### src/rtl/radix4_divider.sv
// Sequential unsigned radix-4 restoring divider: 2 quotient bits per cycle, WIDTH/2 iterations.
// Latency: WIDTH/2 cycles from accept to out_valid (one cycle for D==0 when DIV_ZERO_EARLY_EN is defined).
// Backpressure: result holds in DONE until out_ready; in_ready only while IDLE, so ops never overlap.
module radix4_divider #(
    parameter int WIDTH = 24
) (
    input  logic             clk,
    input  logic             rst,
    input  logic             in_valid,
    output logic             in_ready,
    input  logic [WIDTH-1:0] dividend,
    input  logic [WIDTH-1:0] divisor,
    output logic             out_valid,
    input  logic             out_ready,
    output logic [WIDTH-1:0] quotient,
    output logic [WIDTH-1:0] remainder,
    output logic             div_zero
);

    localparam int ITERS = WIDTH / 2;
    localparam int CW    = $clog2(ITERS + 1);
    localparam logic [CW-1:0] LAST_ITER = CW'(ITERS - 1);

    typedef enum logic [1:0] {
        IDLE = 2'd0,
        BUSY = 2'd1,
        DONE = 2'd2
    } state_t;

    state_t state, state_nxt;

    logic [WIDTH-1:0] n_shift;
    logic [WIDTH-1:0] d_reg;
    logic [WIDTH+1:0] d3_reg;
    logic [WIDTH-1:0] pr;
    logic [WIDTH-1:0] q_reg;
    logic [CW-1:0]    cnt;
    logic             dz_reg;

    logic [WIDTH+1:0] p_val;
    logic             ge1, ge2, ge3;
    logic [1:0]       q_dig;
    logic [WIDTH-1:0] qd_lo;
    logic [WIDTH-1:0] pr_nxt;
    logic             accept;

    assign in_ready  = (state == IDLE) & ~rst;
    assign accept    = in_valid & in_ready;
    assign out_valid = (state == DONE);
    assign quotient  = q_reg;
    assign remainder = pr;

`ifdef DIV_ZERO_EARLY_EN
    assign div_zero = dz_reg;
`else
    assign div_zero = 1'b0;
`endif

    // T_k = P - k*D is non-negative exactly when P >= k*D, so the trial
    // subtractions reduce to unsigned compares on zero-extended operands.
    always_comb begin
        p_val = {pr, n_shift[WIDTH-1 -: 2]};
        ge1   = ({1'b0, p_val} >= {3'b000, d_reg});
        ge2   = ({1'b0, p_val} >= {2'b00, d_reg, 1'b0});
        ge3   = ({1'b0, p_val} >= {1'b0, d3_reg});
        q_dig = 2'd0;
        qd_lo = '0;
        if (ge3) begin
            q_dig = 2'd3;
            qd_lo = d3_reg[WIDTH-1:0];
        end else if (ge2) begin
            q_dig = 2'd2;
            qd_lo = {d_reg[WIDTH-2:0], 1'b0};
        end else if (ge1) begin
            q_dig = 2'd1;
            qd_lo = d_reg;
        end
        // The true difference is < D, so the low WIDTH bits are exact.
        pr_nxt = p_val[WIDTH-1:0] - qd_lo;
    end

    always_ff @(posedge clk) begin
        if (rst) begin
            state <= IDLE;
        end else begin
            state <= state_nxt;
        end
    end

    always_comb begin
        state_nxt = state;
        case (state)
            IDLE: begin
                if (accept) begin
`ifdef DIV_ZERO_EARLY_EN
                    state_nxt = (divisor == '0) ? DONE : BUSY;
`else
                    state_nxt = BUSY;
`endif
                end
            end
            BUSY: begin
                if (cnt == LAST_ITER) begin
                    state_nxt = DONE;
                end
            end
            DONE: begin
                if (out_ready) begin
                    state_nxt = IDLE;
                end
            end
            default: state_nxt = IDLE;
        endcase
    end

    always_ff @(posedge clk) begin
        if (rst) begin
            n_shift <= '0;
            d_reg   <= '0;
            d3_reg  <= '0;
            pr      <= '0;
            q_reg   <= '0;
            cnt     <= '0;
            dz_reg  <= 1'b0;
        end else begin
            case (state)
                IDLE: begin
                    if (accept) begin
                        n_shift <= dividend;
                        d_reg   <= divisor;
                        d3_reg  <= {2'b00, divisor} + {1'b0, divisor, 1'b0};
                        pr      <= '0;
                        q_reg   <= '0;
                        cnt     <= '0;
`ifdef DIV_ZERO_EARLY_EN
                        if (divisor == '0) begin
                            q_reg  <= '1;
                            pr     <= dividend;
                            dz_reg <= 1'b1;
                        end
`endif
                    end
                end
                BUSY: begin
                    n_shift <= {n_shift[WIDTH-3:0], 2'b00};
                    q_reg   <= {q_reg[WIDTH-3:0], q_dig};
                    pr      <= pr_nxt;
                    cnt     <= cnt + 1'b1;
                end
                DONE: begin
                    if (out_ready) begin
                        dz_reg <= 1'b0;
                    end
                end
                default: ;
            endcase
        end
    end

endmodule
### config.mk
export PLATFORM = ihp-sg13g2
export DESIGN_NAME = radix4_divider
export DESIGN_NICKNAME = d
export VERILOG_FILES = /design/src/rtl/radix4_divider.sv
export SDC_FILE = /design/constraint.sdc
export NUM_CORES = 1
export LEC_CHECK = 0
export BUFFER_PORTS_ARGS = -buffer_cell sg13g2_buf_2
export CORE_MARGIN = 20
export CORE_UTILIZATION = 42
export DETAILED_ROUTE_END_ITERATION = 7
export PLACE_DENSITY_LB_ADDON = 0.1
export SLEW_MARGIN = 20
export SYNTH_ARGS = -nofsm -noshare
export SYNTH_HDL_FRONTEND = slang
export SYNTH_SLANG_ARGS = --single-unit
### constraint.sdc
create_clock -name clk -period 4.51 [get_ports clk]
set_clock_uncertainty 0.15 [all_clocks]
set_input_delay 0 -clock clk [delete_from_list [all_inputs] [get_ports clk]]
set_output_delay 0 -clock clk [all_outputs]
set_load 0.005 [all_outputs]
### ihp-sg13g2_excerpts/config.mk
# Excerpt of ihp-sg13g2/config.mk
# A value set with ?= is a default, which the design's own settings replace.
export DONT_USE_CELLS += \
sg13g2_lgcp_1 \
sg13g2_sighold \
sg13g2_slgcp_1 \
sg13g2_dfrbp_2
export CORE_MARGIN ?= 17.5
export PLACE_DENSITY ?= 0.65
export MIN_ROUTING_LAYER    ?= Metal2
export MAX_ROUTING_LAYER    ?= Metal5
### ihp-sg13g2_excerpts/tech.lef
# Excerpt of ihp-sg13g2/lef/sg13g2_tech.lef
LAYER Metal1
  TYPE ROUTING ;
  DIRECTION HORIZONTAL ;
  PITCH 0.42 ;
  WIDTH 0.16 ;
END Metal1
LAYER Metal2
  TYPE ROUTING ;
  DIRECTION VERTICAL ;
  PITCH 0.48 ;
  WIDTH 0.20 ;
END Metal2
LAYER Metal3
  TYPE ROUTING ;
  DIRECTION HORIZONTAL ;
  PITCH 0.42 ;
  WIDTH 0.20 ;
END Metal3
LAYER Metal4
  TYPE ROUTING ;
  DIRECTION VERTICAL ;
  PITCH 0.48 ;
  WIDTH 0.20 ;
END Metal4
LAYER Metal5
  TYPE ROUTING ;
  DIRECTION HORIZONTAL ;
  PITCH 0.42 ;
  WIDTH 0.20 ;
END Metal5
# Excerpt of ihp-sg13g2/lef/sg13g2_stdcell.lef
SITE CoreSite
  CLASS CORE ;
  SIZE 0.48 BY 3.78 ;
END CoreSite
### ihp-sg13g2_excerpts/setRC.tcl
# Excerpt of ihp-sg13g2/setRC.tcl
# kohm/um and pF/um, for estimates until the routed wires are extracted.
set_layer_rc -layer Metal2 -resistance 2.53519E-03 -capacitance 1.69121E-04
set_layer_rc -layer Metal3 -resistance 1.54329E-03 -capacitance 1.82832E-04
set_layer_rc -layer Metal4 -resistance 6.31424E-04 -capacitance 1.66454E-04
set_layer_rc -layer Metal5 -resistance 6.84051E-04 -capacitance 8.57431E-05
set_wire_rc -signal -resistance 2.07259E-03 -capacitance 1.73072E-04
set_wire_rc -clock -resistance 2.48603E-03 -capacitance 1.44812E-04
### ihp-sg13g2_excerpts/cells.lib
/* Excerpt of the cell library that the flow read, with its values unchanged. It holds, for a
   selection of cell families, the type with the most total area after synthesis of the first run.
   Some cells of the worst setup path after layout of the first run are included. Some of that
   path's arcs have their delay table, in full. Where several tables fit an arc's edges, the slowest
   sets its delay; tables that set no delay on this path are left out. The other tables are samples,
   cut to their first index points. Other cells, attributes and tables are omitted. */
/* ihp-sg13g2/lib/sg13g2_stdcell_typ_1p20V_25C.lib */
library (sg13g2_stdcell_typ_1p20V_25C) {
  delay_model : table_lookup;
  capacitive_load_unit (1,pf);
  leakage_power_unit : "1pW";
  time_unit : "1ns";
  voltage_unit : "1V";
  input_threshold_pct_fall : 50;
  input_threshold_pct_rise : 50;
  nom_temperature : 25;
  nom_voltage : 1.2;
  output_threshold_pct_fall : 50;
  output_threshold_pct_rise : 50;
  slew_lower_threshold_pct_fall : 20;
  slew_lower_threshold_pct_rise : 20;
  slew_upper_threshold_pct_fall : 80;
  slew_upper_threshold_pct_rise : 80;
  operating_conditions (sg13g2_stdcell_typ_1p20V_25C) {
    process : 1;
    temperature : 25;
    voltage : 1.2;
  }
  power_lut_template (POWER_7x7ds1) {
    variable_1 : input_transition_time;
    variable_2 : total_output_net_capacitance;
  }
  lu_table_template (TIMING_DELAY_7x7ds1) {
    variable_1 : input_net_transition;
    variable_2 : total_output_net_capacitance;
  }
  power_lut_template (passive_POWER_7x1ds1) {
    variable_1 : input_transition_time;
  }
  cell (sg13g2_a21oi_1) {
    area : 9.072;
    cell_leakage_power : 114.477;
    pin (Y) {
      direction : "output";
      function : "!((A1*A2)+B1)";
    }
    pin (A1) {
      direction : "input";
      capacitance : 0.00301392;
      rise_capacitance : 0.00298592;
      fall_capacitance : 0.00304192;
    }
    pin (A2) {
      direction : "input";
      capacitance : 0.00304949;
      rise_capacitance : 0.00309582;
      fall_capacitance : 0.00300316;
    }
    pin (B1) {
      direction : "input";
      capacitance : 0.00287829;
      rise_capacitance : 0.0029488;
      fall_capacitance : 0.00280779;
    }
  }
  cell (sg13g2_a221oi_1) {
    area : 14.5152;
    pin (Y) {
      direction : "output";
      function : "!((A1*A2)+(B1*B2)+C1)";
      timing () {
        related_pin : "B1";
        timing_sense : negative_unate;
        timing_type : combinational;
        when : "(A1 * !A2 * B2 * !C1)";
        cell_rise (TIMING_DELAY_7x7ds1) {
          index_1 ("0.0186, 0.0966, 0.174, 0.3294, 0.6408, 1.263, 2.5074");
          index_2 ("0.001, 0.0234, 0.039, 0.0648, 0.108, 0.18, 0.3");
          values ( \
            "0.0954356, 0.296232, 0.433787, 0.660945, 1.04095, 1.67418, 2.72955", \
            "0.122105, 0.32595, 0.464102, 0.691878, 1.0722, 1.70558, 2.76193", \
            "0.141586, 0.351917, 0.490416, 0.718543, 1.0994, 1.73289, 2.78956", \
            "0.169938, 0.40228, 0.54362, 0.772564, 1.15366, 1.78748, 2.84372", \
            "0.207464, 0.48954, 0.64349, 0.881386, 1.26593, 1.90095, 2.95675", \
            "0.254606, 0.618826, 0.801697, 1.06937, 1.4767, 2.12261, 3.17955", \
            "0.323366, 0.80188, 1.03714, 1.36095, 1.83484, 2.5348, 3.6255" \
          );
        }
      }
    }
    pin (A1) {
      direction : "input";
      capacitance : 0.00296655;
      rise_capacitance : 0.00294125;
      fall_capacitance : 0.00299185;
    }
    pin (A2) {
      direction : "input";
      capacitance : 0.00300247;
      rise_capacitance : 0.00305076;
      fall_capacitance : 0.00295419;
    }
    pin (B1) {
      direction : "input";
      capacitance : 0.00292453;
      rise_capacitance : 0.00291621;
      fall_capacitance : 0.00293285;
    }
    pin (B2) {
      direction : "input";
      capacitance : 0.00302059;
      rise_capacitance : 0.00308525;
      fall_capacitance : 0.00295594;
    }
    pin (C1) {
      direction : "input";
      capacitance : 0.0028559;
      rise_capacitance : 0.00293337;
      fall_capacitance : 0.00277843;
    }
  }
  cell (sg13g2_dfrbpq_1) {
    area : 48.9888;
    cell_leakage_power : 510.516;
    pin (Q) {
      direction : "output";
      function : "IQ";
      timing () {
        related_pin : "CLK";
        timing_sense : non_unate;
        timing_type : rising_edge;
        cell_fall (TIMING_DELAY_7x7ds1) {
          index_1 ("0.0186, 0.0966, 0.174, 0.3294, 0.6408, 1.263, 2.5074");
          index_2 ("0.001, 0.0234, 0.039, 0.0648, 0.108, 0.18, 0.3");
          values ( \
            "0.154285, 0.209118, 0.243731, 0.300859, 0.396453, 0.555453, 0.820278", \
            "0.191894, 0.246853, 0.281603, 0.338701, 0.434144, 0.593605, 0.857955", \
            "0.217177, 0.272107, 0.306819, 0.363899, 0.459339, 0.618299, 0.883161", \
            "0.253708, 0.308658, 0.343414, 0.400468, 0.495945, 0.654813, 0.919667", \
            "0.304544, 0.359502, 0.394272, 0.451322, 0.546755, 0.705678, 0.97054", \
            "0.373717, 0.428682, 0.463415, 0.520528, 0.615938, 0.774976, 1.03977", \
            "0.460282, 0.51517, 0.549932, 0.607023, 0.702482, 0.861511, 1.12629" \
          );
        }
      }
    }
    pin (CLK) {
      direction : "input";
      capacitance : 0.00276968;
      rise_capacitance : 0.00296935;
      fall_capacitance : 0.00253673;
      internal_power () {
        rise_power (passive_POWER_7x1ds1) {
          index_1 ("0.0186, 0.0966");
          values ( \
            "0.0110468, 0.0106605" \
          );
        }
      }
    }
    pin (D) {
      direction : "input";
      capacitance : 0.00141962;
      rise_capacitance : 0.00140953;
      fall_capacitance : 0.00142972;
    }
    pin (RESET_B) {
      direction : "input";
      capacitance : 0.00508666;
      rise_capacitance : 0.00509659;
      fall_capacitance : 0.00507838;
    }
    ff (IQ,IQN) {
      clear : "RESET_B'";
      clocked_on : "CLK";
      next_state : "D";
    }
  }
  cell (sg13g2_nor2_1) {
    area : 7.2576;
    cell_leakage_power : 82.9235;
    pin (Y) {
      direction : "output";
      function : "!(A+B)";
    }
    pin (A) {
      direction : "input";
      capacitance : 0.00304068;
      rise_capacitance : 0.00301218;
      fall_capacitance : 0.00306918;
    }
    pin (B) {
      direction : "input";
      capacitance : 0.00291906;
      rise_capacitance : 0.00299277;
      fall_capacitance : 0.00284534;
    }
  }
  cell (sg13g2_o21ai_1) {
    area : 9.072;
    cell_leakage_power : 126.64;
    pin (Y) {
      direction : "output";
      function : "!((A1+A2)*B1)";
      internal_power () {
        related_pin : "B1";
        rise_power (POWER_7x7ds1) {
          index_1 ("0.0186, 0.0966");
          index_2 ("0.001, 0.0234, 0.039");
          values ( \
            "0.00172614, 0.00224959, 0.00224182", \
            "0.00156982, 0.00200902, 0.00204874" \
          );
        }
      }
    }
    pin (A1) {
      direction : "input";
      capacitance : 0.00337155;
      rise_capacitance : 0.00346418;
      fall_capacitance : 0.00327892;
    }
    pin (A2) {
      direction : "input";
      capacitance : 0.0033406;
      rise_capacitance : 0.00352754;
      fall_capacitance : 0.00315366;
    }
    pin (B1) {
      direction : "input";
      capacitance : 0.00320963;
      rise_capacitance : 0.00329962;
      fall_capacitance : 0.00311964;
    }
  }
}
# After elaboration in Yosys (flattened, before gate mapping)
# Cells that the tools add are included.
# op_classes
n_addsub	3
order_cmp	3
n_eq_ne	6
muxes	17
bitwise	3
reduce_logical	5
# ops
op	n
24-bit one-hot mux with 2 select lines	3
24-bit two-way mux	5
24-bit by 25-bit adder with 26-bit output	1
26-bit by 24-bit greater-or-equal comparator with 1-bit output	1
26-bit by 25-bit greater-or-equal comparator with 1-bit output	1
26-bit greater-or-equal comparator	1
24-bit subtractor	1
2-bit two-way mux	5
4-bit one-hot mux with 2 select lines	1
2-bit one-hot mux with 3 select lines	1
4-bit by 1-bit adder with 4-bit output, second input constant	1
4-bit equality test, second input constant	1
4-bit two-way mux	1
2-bit != test, second input constant	2
2-bit AND reduction	2
3-bit AND reduction	1
1-bit bitwise AND	2
2-bit by 1-bit equality test with 1-bit output, second input constant	1
2-bit equality test, second input constant	1
2-bit zero test	1
2-bit by 1-bit != test with 1-bit output, second input constant	1
2-bit nonzero test	1
1-bit two-way mux	1
1-bit NOT	1
# totals
register_bits	128
input_bits	52
out_inout_bits	51
elab_cells	44

# Logic depth before layout (Yosys ltp)
# Gate-level depths: netlist of the first run.
# depth
word_depth	6
mapped_depth	28
ltp_nobuf	22

# Worst setup path before layout of the first run
# No wires, ideal clock.
# synth_path
path_kind	reg-to-reg
startpoint	reg pr[16] (netlist: remainder[16])
endpoint	reg pr[21] (netlist: remainder[21])
setup_ps	122
t_arrival_ps	3102
t_required_ps	4238
slack_ps	1136
path_stages_with_launch	26
path_buffers	3
synth_period_minus_slack_ps	3374
path_cell_list	dfrbpq_1 > buf_16 > nor2b_1 > a221oi_1 > a21oi_1 > or4_1 > a22oi_1 > and2_1 > buf_8 > a21o_2 > nand4_1 > a221oi_1 > nor3_2 > a22oi_1 > nand4_1 > nand4_1 > nand3_1 > a221oi_1 > nor3_2 > a21o_1 > buf_4 > a21oi_2 > o21ai_1 > o21ai_1 > xor2_1 > o21ai_1
# synth_via
elab_chain_len	6
elab_cells_between_ends	8
classes_between	add/sub: 1; order compare: 3; mux: 4
# synth_lines
element	line_no	text
from (decl)	35	logic [WIDTH-1:0] pr;
from (signal assigned)	147	pr <= pr_nxt;
26-bit by 24-bit greater-or-equal comparator with 1-bit output	63	ge1 = ({1'b0, p_val} >= {3'b000, d_reg});
24-bit two-way mux	74	end else if (ge1) begin
24-bit two-way mux	71	end else if (ge2) begin
24-bit two-way mux	68	if (ge3) begin
24-bit subtractor *	79	pr_nxt = p_val[WIDTH-1:0] - qd_lo;
24-bit one-hot mux with 2 select lines *	126	case (state)
# Mark *: on every way between the ends. The rest lies on a longest branch, timed or not.
# A chain may end at the register's enable or synchronous reset.

# Final worst setup path of the first run
# layout_path
startpoint	reg pr[2] (netlist: remainder[2])
endpoint	reg pr[21] (netlist: remainder[21])
# The elaborated chain is that of the path after synthesis.

# The excerpt's cells in the synthesized netlist of the first run
# synth_cells_by_type
cell	n	total_area_um2
dfrbpq_1	127	6221.6
o21ai_1	121	1097.7
nor2_1	140	1016.1
a21oi_1	106	961.6
a221oi_1	28	406.4
other types (38)	800	8261.6
all cells	1322	17965.1

# Cell delays on the worst setup path of the routed design of the first run
# Loads are pin plus wire capacitance. Wire resistance can move a delay away from a plain table lookup.
# layout_path_start
path_kind	reg-to-reg
launch_clk_at_ns	0.3652
# layout_path_arcs
cell	arc	edges	wire_delay_in_ns	input_transition_ns	load_cap_pF	cell_delay_ns
dfrbpq_1	CLK to Q	rise to fall	0.0000	0.0236	0.0153	0.1918
buf_1	A to X	fall to fall	0.0000	0.0551	0.0363	0.1524
inv_1	A to Y	fall to rise	0.0008	0.1178	0.0188	0.1173
o21ai_1	A1 to Y	rise to fall	0.0001	0.1020	0.0041	0.0889
a221oi_1	A1 to Y	fall to rise	0.0000	0.0513	0.0125	0.2223
nand4_1	A to Y	rise to fall	0.0002	0.2163	0.0076	0.1707
a221oi_1	B1 to Y	fall to rise	0.0001	0.1415	0.0148	0.2616
nand2_2	B to Y	rise to fall	0.0002	0.2439	0.0399	0.2022
buf_1	A to X	fall to fall	0.0010	0.1603	0.0322	0.1791
or4_2	B to X	fall to fall	0.0007	0.1064	0.0042	0.2632
nand3_1	A to Y	fall to rise	0.0000	0.0543	0.0180	0.0914
a221oi_1	C1 to Y	rise to fall	0.0001	0.0962	0.0074	0.0708
nor3_2	B to Y	fall to rise	0.0001	0.0942	0.0301	0.2210
a21oi_1	A1 to Y	rise to fall	0.0008	0.2180	0.0148	0.1777
nand4_1	A to Y	fall to rise	0.0002	0.1335	0.0238	0.1513
nand3_1	B to Y	rise to fall	0.0006	0.1262	0.0117	0.1569
a21oi_2	A1 to Y	fall to rise	0.0002	0.1285	0.0184	0.1292
a221oi_1	B2 to Y	rise to fall	0.0003	0.1018	0.0064	0.1060
nor3_2	B to Y	fall to rise	0.0000	0.0921	0.0192	0.1708
a21o_1	B1 to X	rise to rise	0.0003	0.1566	0.0252	0.1780
a21oi_2	A2 to Y	rise to fall	0.0002	0.1111	0.0039	0.0789
o21ai_1	A2 to Y	fall to rise	0.0000	0.0714	0.0146	0.1763
o21ai_1	A1 to Y	rise to fall	0.0002	0.1752	0.0059	0.1154
xor2_1	A to X	fall to fall	0.0000	0.0690	0.0059	0.1200
o21ai_1	A2 to Y	fall to rise	0.0001	0.0608	0.0029	0.0881
# layout_capture
t_arrival_ns	4.2526
t_required_ns	4.5979
slack_ns	0.3452

==> out/metrics.yaml, run 1 <==
slowest_delay_ns: 0.26
fin_tns_setup_ns: 0
arrival_ns: 4.25
status: "finished with violations"
cts-buffers-inserted: 49
insertedDiodeCount: 0
rr_startpoint: "remainder[2]"
synth-seq-cells: 127
detail-route-antenna-nets: 0
place.gp.congestion: 0.537
crit_required_ns: 4.60
initial_core_util: 0.426
post-route-util: 0.512
critPathCaptureType: "flop"
synth_area_leaders: "dfrbpq_1, o21ai_1, nor2_1, a21oi_1, xnor2_1"
yosys_warnings: 1
final_cell_mix: "nor2_1, dfrbpq_1, tiehi"
rr_worst_depth: 24
layout-drive-gt1-share: 0.108
report.final.hold_viol_count: 0
antenna_found_initial: 0
fill_cells: 2513
tritoncts: "built"
leakagePower_nw: 1400
finalNetCount: 1680
vias: 9508
reg2reg_to: "remainder[21]"
wl_metal3_um: 19800
drcViolationCount: 0
io_pins: 103
wl_um: 41400
hpwlAfterDp_um: 32200
grt_max_degree: 17
largest_register_ffs: 25
violations: "max-fanout violations"
critPathMaxFanout: 8
metal2_length_um: 20800
power_w: 0.00529
cts.clk_slew.worst_paths_ns: 0.03
hold_class: "input pin to flop"
layout_commonest_cell: "nor2_1"
finalCriticalPeriod_ns: 4.16
synth_area_mm2: 0.0180
stdcell_count: 1627
coreArea_mm2: 0.0421
grtUsageTotal: 0.0889
startpoint_type: "flop"
metal4_length_um: 893
cts_sinks: 127
tightest_slew_ns: 0.366
path_cells: "buf_1, inv_1, o21ai_1, a221oi_1, nand4_1, a221oi_1, nand2_2, buf_1, or4_2, nand3_1, a221oi_1, nor3_2, a21oi_1, nand4_1, nand3_1, a21oi_2, a221oi_1, nor3_2, a21o_1, a21oi_2, o21ai_1, o21ai_1, xor2_1, o21ai_1"
synthToLayoutAreaGrowth_pct: 20.0
setup_viol: 0
rsz0062_at_grt: "no"
finalMaxSlewViolations: 0
powerDensity_mw_per_mm2: 246
die-width_um: 247
crit_buf_inv: 3
crit_slowest_cell: "a221oi_1"
regToRegSetupSlack_ns: 0.35
timing_worst_setup_path_type: "flop to flop"
die_area_mm2: 0.0609
yosysTopAreaCellShare: 0.346
grt-ovfl-total: 0
crit_path_start: "remainder[2]"
ys_seq_area_frac: 0.346
grt_pass1_wl_um: 64600
dr.pass1.iters: 5
maxCapViolations: 0
multi_input_area_mm2: 0.00986
port_buffers: 101
drtIter0Drc: 459
cts_max_level: 5
tap_cells: 0
fmax_mhz: 240
yosys.area.top_type: "dfrbpq_1"
whs_ns: 0.0383
ys.flop_type: "dfrbpq_1"
die_height_um: 247
syn_avg_cell_area_um2: 13.6
root_buffer: "buf_8"
wl_per_cell_um: 25.5
ir_drop_mv: 7.65
slew_headroom: 0.854
fanout_violations: 1
crit_cells: 24
placedCellCount: 1509
regArea_mm2: 0.00622
syn_inst: 1322
clk_latency_ns: 0.37
vias_per_cell: 5.84
placementRows: 54
fin_crit_sh: 0.923
endpoint: "remainder[21]"
yosysUniqueCellTypes: 43
grt_pass1_vias: 9807
cts_buffer_depth: 3
crit_family: "compound AO/OA/AOI/OAI gates"
-- cell families (layout without fill, tap and decap cells) --
group,Yosys count,count (layout),synth area share
xor+xnor,93,93,0.0751
other cells,2,128,0.000808
flops,127,127,0.346
mux,1,1,0.00101
compound gates,359,359,0.203
buf+inv,200,379,0.105
simple gates,540,540,0.269
-- through the flow --
step | setup WS [ns] | cell area (um2)
after floorplan | 1.14 | 18900
after global placement | 0.433 | 19000
after detailed placement | 0.308 | 19000
after CTS | 0.314 | 21500
after global routing | 0.00370 | 21600
final | 0.345 | 21600
-- worst min-delay path by stage --
stage                  endpoint  slack (ns)  cells after the start        start
detailed placement  n_shift[10]        0.05                      2          rst
finish               n_shift[5]        0.04                      3          rst
floorplan             d_reg[22]       -0.05                      2  divisor[22]
global placement    n_shift[10]        0.05                      2          rst
global route         n_shift[5]        0.03                      3          rst
CTS                  n_shift[3]        0.01                      3          rst
-- routing by layer --
metal | vias up | GRT usage | part of all wire
Metal1 | 5096 | - | -
Metal2 | 4255 | 0.207 | 0.50
Metal3 | 157 | 0.153 | 0.48
Metal4 | 0 | 0.00135 | 0.022
Metal5 | - | 0 | 0
-- synthesized netlist by cell type, types with 15 or more instances --
library cell and count:
buf_2 15, buf_1 92, and2_1 33, o21ai_1 121
nor2_1 140, nand2b_1 54, or2_1 16, nand3b_1 40
a21o_1 22, xnor2_1 60, nand4_1 19, nor2b_1 54
a221oi_1 28, inv_1 57, buf_8 22, dfrbpq_1 127
a22oi_1 78, xor2_1 33, nand3_1 28, nor3_1 24
nand2_1 91, a21oi_1 106
-- tightest hold or removal path, cell delays in order --
cell           delay [ns]
dlygate4sd3_1        0.35
buf_2                0.12
nor2_1               0.05
-- what timing repair did --
item | 4_1_cts | 5_1_grt
resized for setup | 0 | 1
setup endpoints to repair | 0 | 2
hold buffers | 62 | 0
endpoints found under the hold margin | 78 | 0
setup buffers | 0 | 6
-- layout make-up --
| type | count | share of cell area |
|---|---|---|
| multi-input combinational | 993 | 0.457 |
| sequential | 127 | 0.289 |
| timing repair buffer | 270 | 0.126 |
| clock buffer | 49 | 0.0698 |
| tie | 128 | 0.0431 |
| inverter | 59 | 0.0151 |
| clock inverter | 1 | 0.000253 |
-- power breakdown --
group          internal, W  total [W]  switching [W]
combinational     0.000824    0.00199        0.00117
sequential         0.00169    0.00178      0.0000976
clock              0.00105    0.00152       0.000465
total              0.00356    0.00529        0.00173
Power figures use the tool's default switching activity.
==> run 2: changes to the inputs <==
ABC_AREA = 1   (was unset)
==> run 2 against run 1 <==
- the run still ends with max-fanout violations unresolved
- total power up 7.5%
- sequential power up 4%
- routed wire length down 15%
- via count down 6.6%
- combinational power up 19%
- worst setup slack better by 0.24 ns
- sequential cell count unchanged
- design area down 5.8%
- die area down 6.8%
==> out/metrics.yaml, run 2 <==
die-width_um: 238  # -3.5%
synth-seq-cells: 127  # unchanged
antenna_found_initial: 0  # unchanged
coreArea_mm2: 0.0381  # -9.5%
grt_pass1_vias: 9073  # -7.5%
drcViolationCount: 0  # unchanged
worstHoldStart: "dividend[1]"
crit_slowest_cell: "dfrbpq_1"
leakagePower_nw: 1220  # -13%
grt-ovfl-total: 0  # unchanged
report.final.hold_viol_count: 0  # unchanged
fanout_violations: 1  # unchanged
cts_sinks: 127  # unchanged
status: "finished with violations"
yosys_warnings: 1  # unchanged
slew_headroom: 0.850  # -0.00418
grtUsageTotal: 0.0820  # -0.00685
wl_um: 35400  # -15%
synthToLayoutAreaGrowth_pct: 23.0
fin_tns_setup_ns: 0  # unchanged
die_height_um: 238  # -3.5%
final_cell_mix: "nand2_1, a21oi_1, dfrbpq_1, tiehi, inv_1"
rr_startpoint: "remainder[13]"
cts_buffer_depth: 3  # unchanged
critPathMaxFanout: 7  # -1
finalMaxSlewViolations: 0  # unchanged
layout-drive-gt1-share: 0.149  # +0.0403
vias: 8883  # -6.6%
fin_crit_sh: 0.871  # -0.0529
hold_depth: 4  # +1
detail-route-antenna-nets: 0  # unchanged
port_buffers: 101  # unchanged
syn_inst: 1272  # -3.8%
yosysUniqueCellTypes: 37  # -14%
crit_required_ns: 4.60  # about the same
cts_resized: 0  # unchanged
hold_class: "input pin to flop"
ys.flop_type: "dfrbpq_1"
initial_core_util: 0.433  # +0.00650
rsz0062_at_grt: "no"
maxCapViolations: 0  # unchanged
startpoint_type: "flop"
synth_common_cells: "nand2_1, a21oi_1, dfrbpq_1"
critPathCaptureType: "flop"
syn_avg_cell_area_um2: 13.0  # -4.5%
tritoncts: "built"
cp_common_cell: "nand2_2"
finalNetCount: 1642  # -2.3%
rr_worst_depth: 43  # +79%
dr.pass1.iters: 5  # unchanged
timing_worst_setup_path_type: "flop to flop"
yosys.area.top_type: "dfrbpq_1"
layout_commonest_cell: "nand2_1"
insertedDiodeCount: 0  # unchanged
finalCriticalPeriod_ns: 3.93  # -0.239 ns
drtIter0Drc: 321  # -30%
synth_area_leaders: "dfrbpq_1, a21oi_1, nand2_1, o21ai_1, a22oi_1"
arrival_ns: 4.01  # -0.24 ns
wl_per_cell_um: 22.3  # -12%
powerDensity_mw_per_mm2: 280  # +14%
grt_pass1_wl_um: 56200  # -13%
placementRows: 51  # -5.6%
cts_max_level: 5  # unchanged
die_area_mm2: 0.0568  # -6.8%
crit_path_start: "remainder[13]"
largest_register_ffs: 25  # unchanged
tap_cells: 0  # unchanged
slowest_delay_ns: 0.21  # -0.05 ns
hpwlAfterDp_um: 27900  # -13%
cts.clk_slew.worst_paths_ns: 0.03  # about the same
vias_per_cell: 5.59  # -4.3%
setup_viol: 0  # unchanged
ir_drop_mv: 10.2  # +34%
root_buffer: "buf_8"
clk_latency_ns: 0.37  # about the same
place.gp.congestion: 0.541  # +0.86%
synth_area_mm2: 0.0165  # -8.1%
io_pins: 103  # unchanged
ys_seq_area_frac: 0.377  # +0.0307
violations: "max-fanout violations"
tightest_slew_ns: 0.376  # +0.0105 ns
fmax_mhz: 255  # +6.1%
cts-buffers-inserted: 49  # unchanged
yosysTopAreaCellShare: 0.377  # +0.0307
grt_max_degree: 17  # unchanged
synth_most_common_cell: "nand2_1"
post-route-util: 0.533  # +0.0211
[run 2: per-stage QoR]
stage	setup WS, ns	power [W]	hold slack, ns	std cells	cell area (um2)
after global placement	0.743	0.00415	0.0308	1481	17900
after global routing	0.141	0.00610	0.0313	1589	20300
after floorplan	1.20	0.00373	-0.0530	1398	17400
after detailed placement	0.630	0.00418	0.0289	1481	17900
final	0.584	0.00569	0.0625	1589	20300
after CTS	0.604	0.00572	0.0385	1589	20300
[run 2: layout make-up]
type	count	area [um2]
Multi-Input combinational cell	910	8410
Timing Repair Buffer	238	2440
Tie cell	128	929
Sequential cell	127	6220
Clock inverter	1	5.44
Inverter	136	807
Fill cell	2287	17800
Clock buffer	49	1500
[run 2: power breakdown]
part | internal (W) | total [W] | switching (W)
combinational | 0.000890 | 0.00236 | 0.00147
clock | 0.00105 | 0.00148 | 0.000430
sequential | 0.00173 | 0.00185 | 0.000128
total | 0.00367 | 0.00569 | 0.00202
[run 2: cells by family (layout without fill, tap and decap cells)]
group	after synthesis	in the layout	share of synthesized area
DFF	127	127	0.377
buffers and inverters	233	424	0.113
other	2	128	0.000879
AOI/OAI and AO/OA	377	377	0.220
xor gates and xnor gates	43	43	0.0378
and+or+nand+nor	490	490	0.251
[run 2: path summary, 6_finish.rpt]
kind | to | slack (ns)
setup / recovery | remainder[23] | 0.58
hold / removal | n_shift[1] | 0.06
setup reg to reg | remainder[23] | 0.58
hold reg to reg | cnt[2] | 0.15
[run 2: repair_timing]
action,CTS,global route
hold endpoints to repair,84,0
hold buffers,58,0
setup buffers,0,0
[run 2: routing by layer]
layer,wire [um],vias up,GRT usage
Metal5,32,-,0
Metal4,792,3,0.000532
Metal3,17200,124,0.144
Metal2,17400,3946,0.188
Metal1,-,4810,-
[run 2: worst max-delay path, delay by kind of cell, from the launching register on]
| family | cells | cell delay [ns] |
|---|---|---|
| and+or+nand+nor | 37 | 2.81 |
| DFF | 1 | 0.21 |
| AOI/OAI and AO/OA | 3 | 0.22 |
| xor gates and xnor gates | 1 | 0.16 |
| buffers and inverters | 2 | 0.26 |
==> run 3: changes to the inputs <==
clock period = 3.5 ns   (was 4.51 ns; I/O delays follow)
==> run 3 against run 2 <==
- the run ends with max-fanout violations, negative setup slack unresolved
- utilization rose by 6.6 points
- combinational power rose by 110%
- non-clock buffer count rose by 309
- fmax rose by 4.1%
- cell count rose by 19%
- global-route usage rose by 1.7 points
- sequential share of layout area fell by 3.3 points
- critical path type unchanged
- largest cell class unchanged
==> out/metrics.yaml, run 3 (synthesized netlist as in run 2, its figures left out) <==
port_buffers: 101  # unchanged
largest_register_ffs: 25  # unchanged
fill_cells: 2170  # -5.1%
timing_worst_setup_path_type: "flop to flop"
detail-route-antenna-nets: 0  # unchanged
crit_family: "simple AND/OR/NAND/NOR gates"
post-route-util: 0.598  # +0.0656
grt_pass1_vias: 10975  # +21%
reg2reg_to: "remainder[23]"
cts.clk_slew.worst_paths_ns: 0.02  # about the same
rsz0062_at_grt: "yes"
setup_viol: 9  # +9
antenna_found_initial: 0  # unchanged
hold_depth: 3  # -1
slowest_delay_ns: 0.21  # about the same
root_buffer: "buf_8"
crit_buf_inv: 3  # +1
drcViolationCount: 0  # unchanged
rr_startpoint: "d_reg[0]"
die_area_mm2: 0.0568  # unchanged
slew_headroom: 0.884  # +0.0335
rr_worst_depth: 50  # +16%
fin_tns_setup_ns: -1.10  # -1.10 ns
status: "finished with violations"
critPathCaptureType: "flop"
layout_commonest_cell: "buf_1"
fin_crit_sh: 1.08  # +0.207
grt-ovfl-total: 0  # unchanged
leakagePower_nw: 1090  # -11%
ir_drop_mv: 10.8  # +5.9%
fanout_violations: 1  # unchanged
insertedDiodeCount: 0  # unchanged
cts_max_level: 5  # unchanged
drtIter0Drc: 476  # +48%
arrival_ns: 3.86  # -0.15 ns
layout-drive-gt1-share: 0.161  # +0.0122
maxCapViolations: 0  # unchanged
finalNetCount: 1951  # +19%
io_pins: 103  # unchanged
min_to: "quotient[0]"
stdcell_count: 1898  # +19%
vias_per_cell: 5.42  # -3.0%
vias: 10288  # +16%
tritoncts: "built"
placedCellCount: 1663  # +12%
power_w: 0.00917  # +61%
worstHoldStart: "rst"
grt_pass1_wl_um: 68100  # +21%
grt_max_degree: 17  # unchanged
wl_um: 40600  # +15%
hold_class: "input pin to flop"
cts_sinks: 127  # unchanged
place.gp.congestion: 0.539  # -0.39%
fmax_mhz: 265  # +4.1%
synthToLayoutAreaGrowth_pct: 38.2
clk_latency_ns: 0.37  # about the same
startpoint_type: "flop"
initial_core_util: 0.433  # unchanged
powerDensity_mw_per_mm2: 402  # +44%
tightest_slew_ns: 0.292  # -0.0840 ns
placementRows: 51  # unchanged
finalMaxSlewViolations: 0  # unchanged
die-width_um: 238  # unchanged
report.final.hold_viol_count: 0  # unchanged
wl_per_cell_um: 21.4  # -4.0%
cp_common_cell: "nand2_2"
coreArea_mm2: 0.0381  # unchanged
dr.pass1.iters: 4  # -1
die_height_um: 238  # unchanged
tap_cells: 0  # unchanged
cts_buffer_depth: 3  # unchanged
finalCriticalPeriod_ns: 3.77  # -0.156 ns
grtUsageTotal: 0.0993  # +0.0172
final_cell_mix: "buf_1, nand2_1, a21oi_1"
critPathMaxFanout: 4  # -3
crit_required_ns: 3.59  # -1.01 ns
cts-buffers-inserted: 49  # unchanged
hpwlAfterDp_um: 29600  # +6.0%
setup_ws_ns: -0.270  # -0.854 ns
crit_slowest_cell: "dfrbpq_2"
violations: "max-fanout violations, negative setup slack"
regToRegSetupSlack_ns: -0.27  # -0.85 ns
## run 3: cell types whose count changed in the layout (fill, tap and decap cells not counted), moves of 20 or more
cell,previous run,this run
buf_2,101,121
nand2_2,55,76
nand2_1,171,150
buf_1,79,365
## run 3: what timing repair did
action	CTS	global route
gates cloned	0	0
hold buffers	58	0
hold endpoints to repair	85	0
setup buffers	222	51
setup endpoints to repair	7	20
pin swaps	17	23
resized for setup	28	37
## run 3: report_power, final
part	internal [W]	total (W)	switching (W)
clock network	0.00135	0.00192	0.000569
registers	0.00223	0.00236	0.000130
logic	0.00221	0.00489	0.00269
## run 3: how the worst max path moves through the flow
stage | end | from | cells past startpoint | slack, ns
4_1_cts | remainder[3] | d_reg[0] | 53 | -0.19
6_report | remainder[23] | d_reg[0] | 50 | -0.27
5_1_grt | remainder[22] | d_reg[0] | 49 | -0.59
2_1_floorplan | remainder[23] | remainder[13] | 41 | 0.19
3_3_place_gp | remainder[22] | d_reg[0] | 49 | -0.26
3_5_place_dp | remainder[23] | d_reg[0] | 49 | -0.33
## run 3: through the flow
stage | setup WS, ns | area [um2] | hold slack (ns)
floorplan | 0.193 | 17400 | -0.0530
global placement | -0.256 | 19200 | 0.0476
detailed placement | -0.331 | 19200 | 0.0469
CTS | -0.191 | 23400 | 0.0405
global route | -0.591 | 22800 | 0.0511
finish | -0.270 | 22800 | 0.0562
## run 3: worst min-delay path, cell delays in order
cell	delay, ns
dlygate4sd3_1	0.35
buf_2	0.13
nor2_1	0.06
## run 3: final cells by class
type / count / area [um2] / share of cell area
inverter: 136 / 815 / 0.0357
clock buffer: 49 / 1500 / 0.0659
timing repair buffer: 547 / 4760 / 0.208
clock inverter: 1 / 5.44 / 0.000239
tie: 128 / 929 / 0.0407
sequential: 127 / 6240 / 0.274
multi-input combinational: 910 / 8560 / 0.375
## run 3: metal layers
layer | GRT usage | up-vias | routed length (um)
Metal1 | - | 5443 | -
Metal5 | 0 | - | 0
Metal2 | 0.237 | 4569 | 20100
Metal4 | 0.00798 | 2 | 1570
Metal3 | 0.161 | 274 | 18900
